===== src/rtl/des_perm_pipe.sv =====
// Elastic valid/ready pipeline that applies the DES final permutation (with half-swap)
// or the initial permutation to each word, carrying a sideband tag and the mode alongside.
module des_perm_pipe #(
    parameter int DEPTH = 2,
    parameter int TAG_W = 4
) (
    input  logic           clk,
    input  logic           rst,
    input  logic           in_valid,
    output logic           in_ready,
    input  logic           in_mode,
    input  logic [32:1]    in_left,
    input  logic [32:1]    in_right,
    input  logic [TAG_W:1] in_tag,
    output logic           out_valid,
    input  logic           out_ready,
    output logic [64:1]    out_data,
    output logic [TAG_W:1] out_tag,
    output logic           out_mode,
    output logic [2:0]     occupancy
);

    // FP source bit for output bit i; IP scatters through the same map in reverse.
    function automatic logic [6:0] src_bit(input int i);
        int r;
        int c;
        int base;
        r = (i - 1) / 8;
        c = (i - 1) % 8;
        case (c)
            0:       base = 40;
            1:       base = 8;
            2:       base = 48;
            3:       base = 16;
            4:       base = 56;
            5:       base = 24;
            6:       base = 64;
            default: base = 32;
        endcase
        return 7'(base - r);
    endfunction

    function automatic logic [64:1] perm_fp(input logic [64:1] w);
        logic [64:1] o;
        o = '0;
        for (int i = 1; i <= 64; i++) begin
            o[7'(i)] = w[src_bit(i)];
        end
        return o;
    endfunction

    function automatic logic [64:1] perm_ip(input logic [64:1] w);
        logic [64:1] o;
        o = '0;
        for (int i = 1; i <= 64; i++) begin
            o[src_bit(i)] = w[7'(i)];
        end
        return o;
    endfunction

    logic [64:1]    word_in;
    logic [64:1]    perm_in;

    logic [64:1]    data_q [DEPTH];
    logic [TAG_W:1] tag_q  [DEPTH];
    logic [DEPTH-1:0] mode_q;
    logic [DEPTH-1:0] v_q;

    logic [64:1]    data_up [DEPTH];
    logic [TAG_W:1] tag_up  [DEPTH];
    logic [DEPTH-1:0] mode_up;
    logic [DEPTH-1:0] v_up;
    logic [DEPTH-1:0] adv;

    // FP mode swaps the halves so that left lands in the low 32 bits before permuting.
    always_comb begin
        word_in = in_mode ? {in_left, in_right} : {in_right, in_left};
        perm_in = in_mode ? perm_ip(word_in) : perm_fp(word_in);
    end

    always_comb begin
        data_up[0] = perm_in;
        tag_up[0]  = in_tag;
        mode_up[0] = in_mode;
        v_up[0]    = in_valid;
        for (int k = 1; k < DEPTH; k++) begin
            data_up[k] = data_q[k-1];
            tag_up[k]  = tag_q[k-1];
            mode_up[k] = mode_q[k-1];
            v_up[k]    = v_q[k-1];
        end
    end

    // A stage may advance when it is empty or its successor advances, so bubbles collapse.
    always_comb begin
        logic a;
        adv = '0;
        a   = !v_q[DEPTH-1] | out_ready;
        adv[DEPTH-1] = a;
        for (int k = DEPTH - 2; k >= 0; k--) begin
            a      = !v_q[k] | a;
            adv[k] = a;
        end
    end

    always_ff @(posedge clk or posedge rst) begin
        if (rst) begin
            v_q    <= '0;
            mode_q <= '0;
            for (int k = 0; k < DEPTH; k++) begin
                data_q[k] <= '0;
                tag_q[k]  <= '0;
            end
        end else begin
            for (int k = 0; k < DEPTH; k++) begin
                if (adv[k]) begin
                    v_q[k] <= v_up[k];
                    if (v_up[k]) begin
                        data_q[k] <= data_up[k];
                        tag_q[k]  <= tag_up[k];
                        mode_q[k] <= mode_up[k];
                    end
                end
            end
        end
    end

    always_comb begin
        occupancy = '0;
        for (int k = 0; k < DEPTH; k++) begin
            occupancy = occupancy + {2'b00, v_q[k]};
        end
    end

    assign in_ready  = adv[0];
    assign out_valid = v_q[DEPTH-1];
    assign out_data  = data_q[DEPTH-1];
    assign out_tag   = tag_q[DEPTH-1];
    assign out_mode  = mode_q[DEPTH-1];

endmodule

===== config.mk =====
export PLATFORM = ihp-sg13g2
export DESIGN_NAME = des_perm_pipe
export DESIGN_NICKNAME = d
export VERILOG_FILES = /design/src/rtl/des_perm_pipe.sv
export SDC_FILE = /design/constraint.sdc
export NUM_CORES = 1
export LEC_CHECK = 0
export ABC_AREA = 0
export BUFFER_PORTS_ARGS = -buffer_cell sg13g2_buf_2
export CAP_MARGIN = 20
export CORE_ASPECT_RATIO = 0.5
export CORE_MARGIN = 35
export CORE_UTILIZATION = 32
export CTS_BUF_LIST = sg13g2_buf_4 sg13g2_buf_8
export DETAILED_ROUTE_END_ITERATION = 12
export GPL_ROUTABILITY_DRIVEN = 0
export GPL_TIMING_DRIVEN = 0
export MAX_ROUTING_LAYER = Metal4
export PLACE_DENSITY_LB_ADDON = 0.1
export SYNTH_ARGS = -nofsm -noshare
export SYNTH_HDL_FRONTEND = slang
export SYNTH_SLANG_ARGS = --single-unit

===== constraint.sdc =====
create_clock -name clk -period 4.16 [get_ports clk]
set_clock_uncertainty 0.1 [all_clocks]
set_input_delay 0.832 -clock clk [delete_from_list [all_inputs] [get_ports clk]]
set_output_delay 0.832 -clock clk [all_outputs]
set_load 0.01 [all_outputs]

==> flow_metrics.py, run 1 <==
metrics = {
    "cts": {
        "cts_sinks": 140,
        "cts_htree_levels": 5,
        "cts_setup_buffers": 0,
        "cts_tree": "built",
        "cts_buffers": 49,
        "root_buffer": "buf_8",
        "cts.clk_slew.worst_paths_ps": 20,
        "cts_resized": 0,
        "ctsLongestPathBuffers": 3,
        "clk_latency_ps": 300,
        "hold_buffers": 0,
    },
    "detailed_routing": {
        "wirelength_mm": 27.1,
        "drt_iter0_drc": 129,
        "drc": 0,
        "avgViaCountPerCell": 5.43,
        "drt_pass1_iterations": 4,
        "ant_nets": 0,
        "vias": 3777,
        "wl_per_cell_um": 38.9,
    },
    "die": {
        "die_w_um": 339,
        "n_tap_cell": 0,
        "ios": 147,
        "rows": 34,
        "fp.dieArea_um2": 69200,
        "initial_core_util_pct": 33.5,
        "fp.dieH_um": 204,
        "core_area_um2": 34500,
    },
    "placed_design": {
        "portBuffers": 144,
        "dp_hpwl_mm": 21.8,
        "placed_cells": 634,
        "dpl_cell_area_um2": 13200,
        "dp_slack_ps": 1680,
    },
    "synth": {
        "synth_most_common_cell": "mux2_1",
        "yosysWarnings": 1,
        "synth.area.top_cells": "dfrbpq_1, mux2_1, buf_1, buf_8, mux2_2",
        "synthTopCellsByCount": "mux2_1, dfrbpq_1, buf_1",
        "synth_top_cell_area_share_pct": 59.4,
        "yosysSeqAreaShare_pct": 59.4,
        "synth_flop_cell": "dfrbpq_1",
        "syn_area_um2": 11500,
        "ys_seq_elements": 140,
        "synth_area_leader_cell": "dfrbpq_1",
        "syn_inst": 444,
        "avgSynthCellArea_um2": 26.0,
        "synth_nets": 517,
        "synth.distinct_cells": 17,
    },
    "pwr": {
        "leakagePower_nw": 1370,
        "vdd_ir_drop_max_mv": 3.04,
        "sw_frac_of_total_pct": 18.8,
        "p_total_mw": 4.24,
        "clkPwrFrac_pct": 31.1,
        "p_int_mw": 3.44,
        "sequentialPowerShare_pct": 53.5,
        "combPwrFrac_pct": 15.4,
        "power_switching_mw": 0.798,
        "powerDensity_nw_per_um2": 295,
    },
    "cells_and_area": {
        "area_growth_syn_to_layout_pct": 24.8,
        "fin_cells": 695,
        "final_cell_area_um2": 14400,
        "fin_util_pct": 41.8,
        "drive_above_1_share_pct": 32.2,
        "n_antenna_cell": 0,
        "finalNetCount": 758,
    },
    "worst_setup_path": {
        "cp_data_required_time_ps": 4240,
        "end_kind": "flip-flop",
        "worstPathArrival_ps": 2210,
        "critPathLaunchType": "primary input",
        "critPathMaxFanout": 8,
        "crit_type": "primary input to flip-flop",
    },
    "grt": {
        "antenna_found_initial": 0,
        "grt_usage_pct": 7.07,
        "grt_overflow": 0,
        "grt_busiest_layer": "Metal2",
        "grt_pass1_vias": 4466,
        "grt_max_degree": 17,
        "grt_pass1_wl_mm": 38.1,
        "grt_util_metal3_pct": 8.45,
        "grt_use_metal4_pct": 0,
        "metal2_usage_pct": 12.4,
    },
    "timing": {
        "period_needed_ps": 2130,
        "setup_slack_ps": 2030,
        "hold_viol": 0,
        "rsz0062_at_grt": "no",
        "tightest_slew_ps": 350,
        "period_share_pct": 51.3,
        "drv_fanout": 1,
        "fmax_mhz": 469,
        "maxSlewHeadroom_pct": 86.0,
        "finalSetupViolations": 0,
        "slew_viol_final": 0,
    },
    "run_status": {
        "violations": "fanout limit",
        "outcome": "complete, but fails checks",
    },
    "job": {
        "drv_cap": 0,
    },
    "worst_hold_path": {
        "hp-class": "flip-flop to flip-flop",
    },
}
[through the flow]
step	hold slack [ps]	TNS (ps)
after floorplan	197	0
after global placement	202	-69660
after detailed placement	206	0
after CTS	213	0
after global routing	220	0
final	211	0
[sequential cells by signal, summed over array words and instances, names as in the netlist]
register,flops
data_q,64
out_data,64
out_tag,4
tag_q,4
mode_q,2
v_q,2
[power by group through the flow]
| stage | Clock [mW] | Sequential (mW) | Combinational (mW) |
|---|---|---|---|
| finish | 1.32 | 2.27 | 0.653 |
| global placement | 0 | 2.31 | 0.664 |
| global route | 1.40 | 2.30 | 0.726 |
| floorplan | 0 | 2.27 | 0.406 |
| detailed placement | 0 | 2.29 | 0.681 |
| CTS | 1.34 | 2.28 | 0.684 |
[metal layers]
| layer | wire length [um] | share of wire, % | up-vias |
|---|---|---|---|
| Metal1 | - | - | 2094 |
| Metal5 | 0 | 0 | - |
| Metal2 | 15200 | 56 | 1683 |
| Metal3 | 11800 | 44 | 0 |
| Metal4 | 0 | 0 | 0 |
[path summary, 6_finish.rpt]
kind,depth (start not counted),end,start,slack [ps]
min,1,out_data[47],out_data[47],210
max reg2reg,8,data_q[64],v_q[1],2380
min reg2reg,1,out_data[47],out_data[47],210
min in group asynchronous,4,out_data[55],rst,990
max,9,data_q[64],out_ready,2030
max in group asynchronous,7,out_data[37],rst,2350
[logic make-up after synthesis]
family | count (synthesis) | synth area share, %
multiplexers | 200 | 31.6
flip-flops | 140 | 59.4
buffers and inverters | 93 | 8.04
AND/OR/NAND/NOR | 9 | 0.739
XOR/XNOR | 1 | 0.126
other | 1 | 0.0629
[layout make-up]
cell class | instances | area, um2
fillers | 2051 | 20100
flip-flops and latches | 140 | 6860
multi-input cells | 210 | 3740
repair buffers | 190 | 1640
clock buffers | 49 | 1160
plain buffers | 92 | 922
clock inverters | 12 | 65.3
tie cells | 1 | 7.26
inverters | 1 | 5.44
[cells in the final DEF (no fill, tap or decap)]
| cell type | instances |
|---|---|
| and2_1 | 2 |
| buf_1 | 117 |
| buf_16 | 2 |
| buf_2 | 150 |
| buf_4 | 5 |
| buf_8 | 57 |
| dfrbpq_1 | 140 |
| inv_1 | 13 |
| mux2_1 | 191 |
| mux2_2 | 9 |
| nand2_1 | 1 |
| nand2_2 | 1 |
| nand2b_1 | 3 |
| nand3b_1 | 1 |
| nor2b_1 | 1 |
| tielo | 1 |
| xor2_1 | 1 |
[critical path, cell delays in order]
cell and delay [ps]:
buf_2 60, nand3b_1 150, nand2_2 80, buf_8 110, buf_16 80, buf_1 290, buf_16 160, buf_1 230
mux2_1 220
No activity file was read; power rests on OpenSTA's default activity.
==> run 2: changes to the inputs <==
- clock period: 4.16 -> 1.76 ns (I/O delays scaled with it)
==> run 2 against run 1 <==
  * The flow still finishes with violations (fanout limit)
  * Worst hold slack got worse by 87 ps
  * Critical path depth fell by 1
  * Die area did not move
  * Highest routed layer is now Metal4
==> flow_metrics.py, run 2 (synthesis results as in run 1) <==
metrics = {
    "run_status": {
        "outcome": "complete, but fails checks",
        "violations": "fanout limit",
    },
    "timing": {
        "drv_fanout": 1,
        "maxSlewHeadroom_pct": 84.2,
        "hold_viol": 0,
        "period_share_pct": 89.8,
        "setup_slack_ps": 179,
        "period_needed_ps": 1580,
        "tightest_slew_ps": 395,
        "rsz0062_at_grt": "no",
        "fmax_mhz": 632,
        "slew_viol_final": 0,
        "finalSetupViolations": 0,
    },
    "detailed_routing": {
        "drt_pass1_iterations": 4,
        "avgViaCountPerCell": 5.43,
        "wl_per_cell_um": 39.7,
        "vias": 3759,
        "wl_metal3_mm": 12.4,
        "metal4_length_um": 50,
        "ant_nets": 0,
        "drt_iter0_drc": 102,
        "drc": 0,
        "wirelength_mm": 27.5,
        "highest_layer": "Metal4",
        "metal2_length_mm": 15.0,
    },
    "placed_design": {
        "dp_slack_ps": -255,
        "dpl_cell_area_um2": 13200,
        "placed_cells": 631,
        "dp_hpwl_mm": 22.1,
        "portBuffers": 144,
    },
    "cells_and_area": {
        "final_common_cell": "mux2_1",
        "multi_input_area_um2": 3740,
        "fin_cells": 692,
        "final_cell_mix": "mux2_1, buf_2, dfrbpq_1",
        "finalNetCount": 755,
        "fin_util_pct": 41.7,
        "final_cell_area_um2": 14400,
        "drive_above_1_share_pct": 32.9,
        "ff_latch_area_um2": 6860,
        "area_growth_syn_to_layout_pct": 24.7,
        "fillers": 2079,
        "n_antenna_cell": 0,
    },
    "cts": {
        "cts_tree": "built",
        "cts_sinks": 140,
        "hold_buffers": 0,
        "ctsLongestPathBuffers": 3,
        "cts.clk_slew.worst_paths_ps": 20,
        "root_buffer": "buf_8",
        "cts_buffers": 49,
        "cts_htree_levels": 5,
        "clk_latency_ps": 300,
    },
    "grt": {
        "grt_pass1_wl_mm": 38.6,
        "grt_max_degree": 17,
        "grt_overflow": 0,
        "antenna_found_initial": 0,
        "grt_pass1_vias": 4530,
        "grt_usage_pct": 7.20,
    },
    "die": {
        "fp.dieArea_um2": 69200,
        "n_tap_cell": 0,
        "ios": 147,
        "core_area_um2": 34500,
        "die_w_um": 339,
        "fp.dieH_um": 204,
        "initial_core_util_pct": 33.5,
        "rows": 34,
    },
    "pwr": {
        "powerDensity_nw_per_um2": 697,
        "sequentialPowerShare_pct": 53.5,
        "leakagePower_nw": 1360,
        "power_switching_mw": 1.88,
        "sw_frac_of_total_pct": 18.8,
        "vdd_ir_drop_max_mv": 5.97,
        "combPwrFrac_pct": 15.4,
        "p_int_mw": 8.14,
        "p_total_mw": 10.0,
        "clkPwrFrac_pct": 31.0,
    },
    "worst_setup_path": {
        "cp_data_required_time_ps": 1840,
        "critPathMaxStageDelay_ps": 230,
        "startpoint": "v_q[1]",
        "crit_type": "flip-flop to flip-flop",
        "worstPathArrival_ps": 1660,
        "path_cells": "nand2b_1 > nand2_1 > buf_2 > buf_8 > buf_2 > buf_8 > buf_1 > mux2_1",
        "crit_slowest_cell": "dfrbpq_1",
        "end_kind": "flip-flop",
        "rr_startpoint": "v_q[1]",
        "critPathLaunchType": "flip-flop",
        "critPathMaxFanout": 8,
    },
    "job": {
        "drv_cap": 0,
    },
    "worst_hold_path": {
        "hp-class": "primary input to flip-flop",
        "hold_start": "in_valid",
    },
}
[run 2: through the flow]
stage / hold WS [ps] / setup TNS [ps]
3_5_place_dp: 205 / -3870
2_1_floorplan: 197 / 0
5_1_grt: 95.3 / 0
6_report: 124 / 0
4_1_cts: 96.5 / 0
3_3_place_gp: 204 / 0
[run 2: path summary, 6_finish.rpt]
| path | end | slack, ps | depth (start not counted) |
|---|---|---|---|
| min in group asynchronous | out_data[47] | 540 | 4 |
| max reg2reg | out_data[42] | 180 | 8 |
| min reg2reg | out_data[46] | 210 | 1 |
| min | v_q[0] | 120 | 2 |
| max | out_data[42] | 180 | 8 |
| max in group asynchronous | out_data[57] | 330 | 6 |
[run 2: worst max-delay path, delay by kind of cell (launching register included)]
family	cells	cell delay (ps)
AND/OR/NAND/NOR	2	160
flip-flops	1	230
buffers and inverters	5	750
multiplexers	1	220
[run 2: area by class of cell]
| class | count | share of cell area (%) |
|---|---|---|
| multi-input cells | 210 | 26.0 |
| tie cells | 1 | 0.0504 |
| plain buffers | 92 | 6.41 |
| clock buffers | 49 | 8.03 |
| clock inverters | 12 | 0.454 |
| repair buffers | 187 | 11.3 |
| inverters | 1 | 0.0757 |
| flip-flops and latches | 140 | 47.7 |
[run 2: routing by layer]
metal | global-route usage [%] | vias up
Metal4 | 0 | 0
Metal3 | 8.86 | 6
Metal1 | - | 2088
Metal5 | - | -
Metal2 | 12.3 | 1665
[run 2: power by group through the flow]
stage               registers [mW]  logic, mW  clock network [mW]
global route                  5.43       1.72                3.31
global placement              5.40       1.57                   0
floorplan                     5.33      0.959                   0
CTS                           5.38       1.62                3.16
finish                        5.37       1.55                3.11
detailed placement            5.41       1.61                   0
[run 2: repair_timing]
action                                  in CTS  in global routing
endpoints found under the setup margin      16                  8
setup buffers                                0                  0
gates cloned                                 0                  0
resized for setup                            2                  1
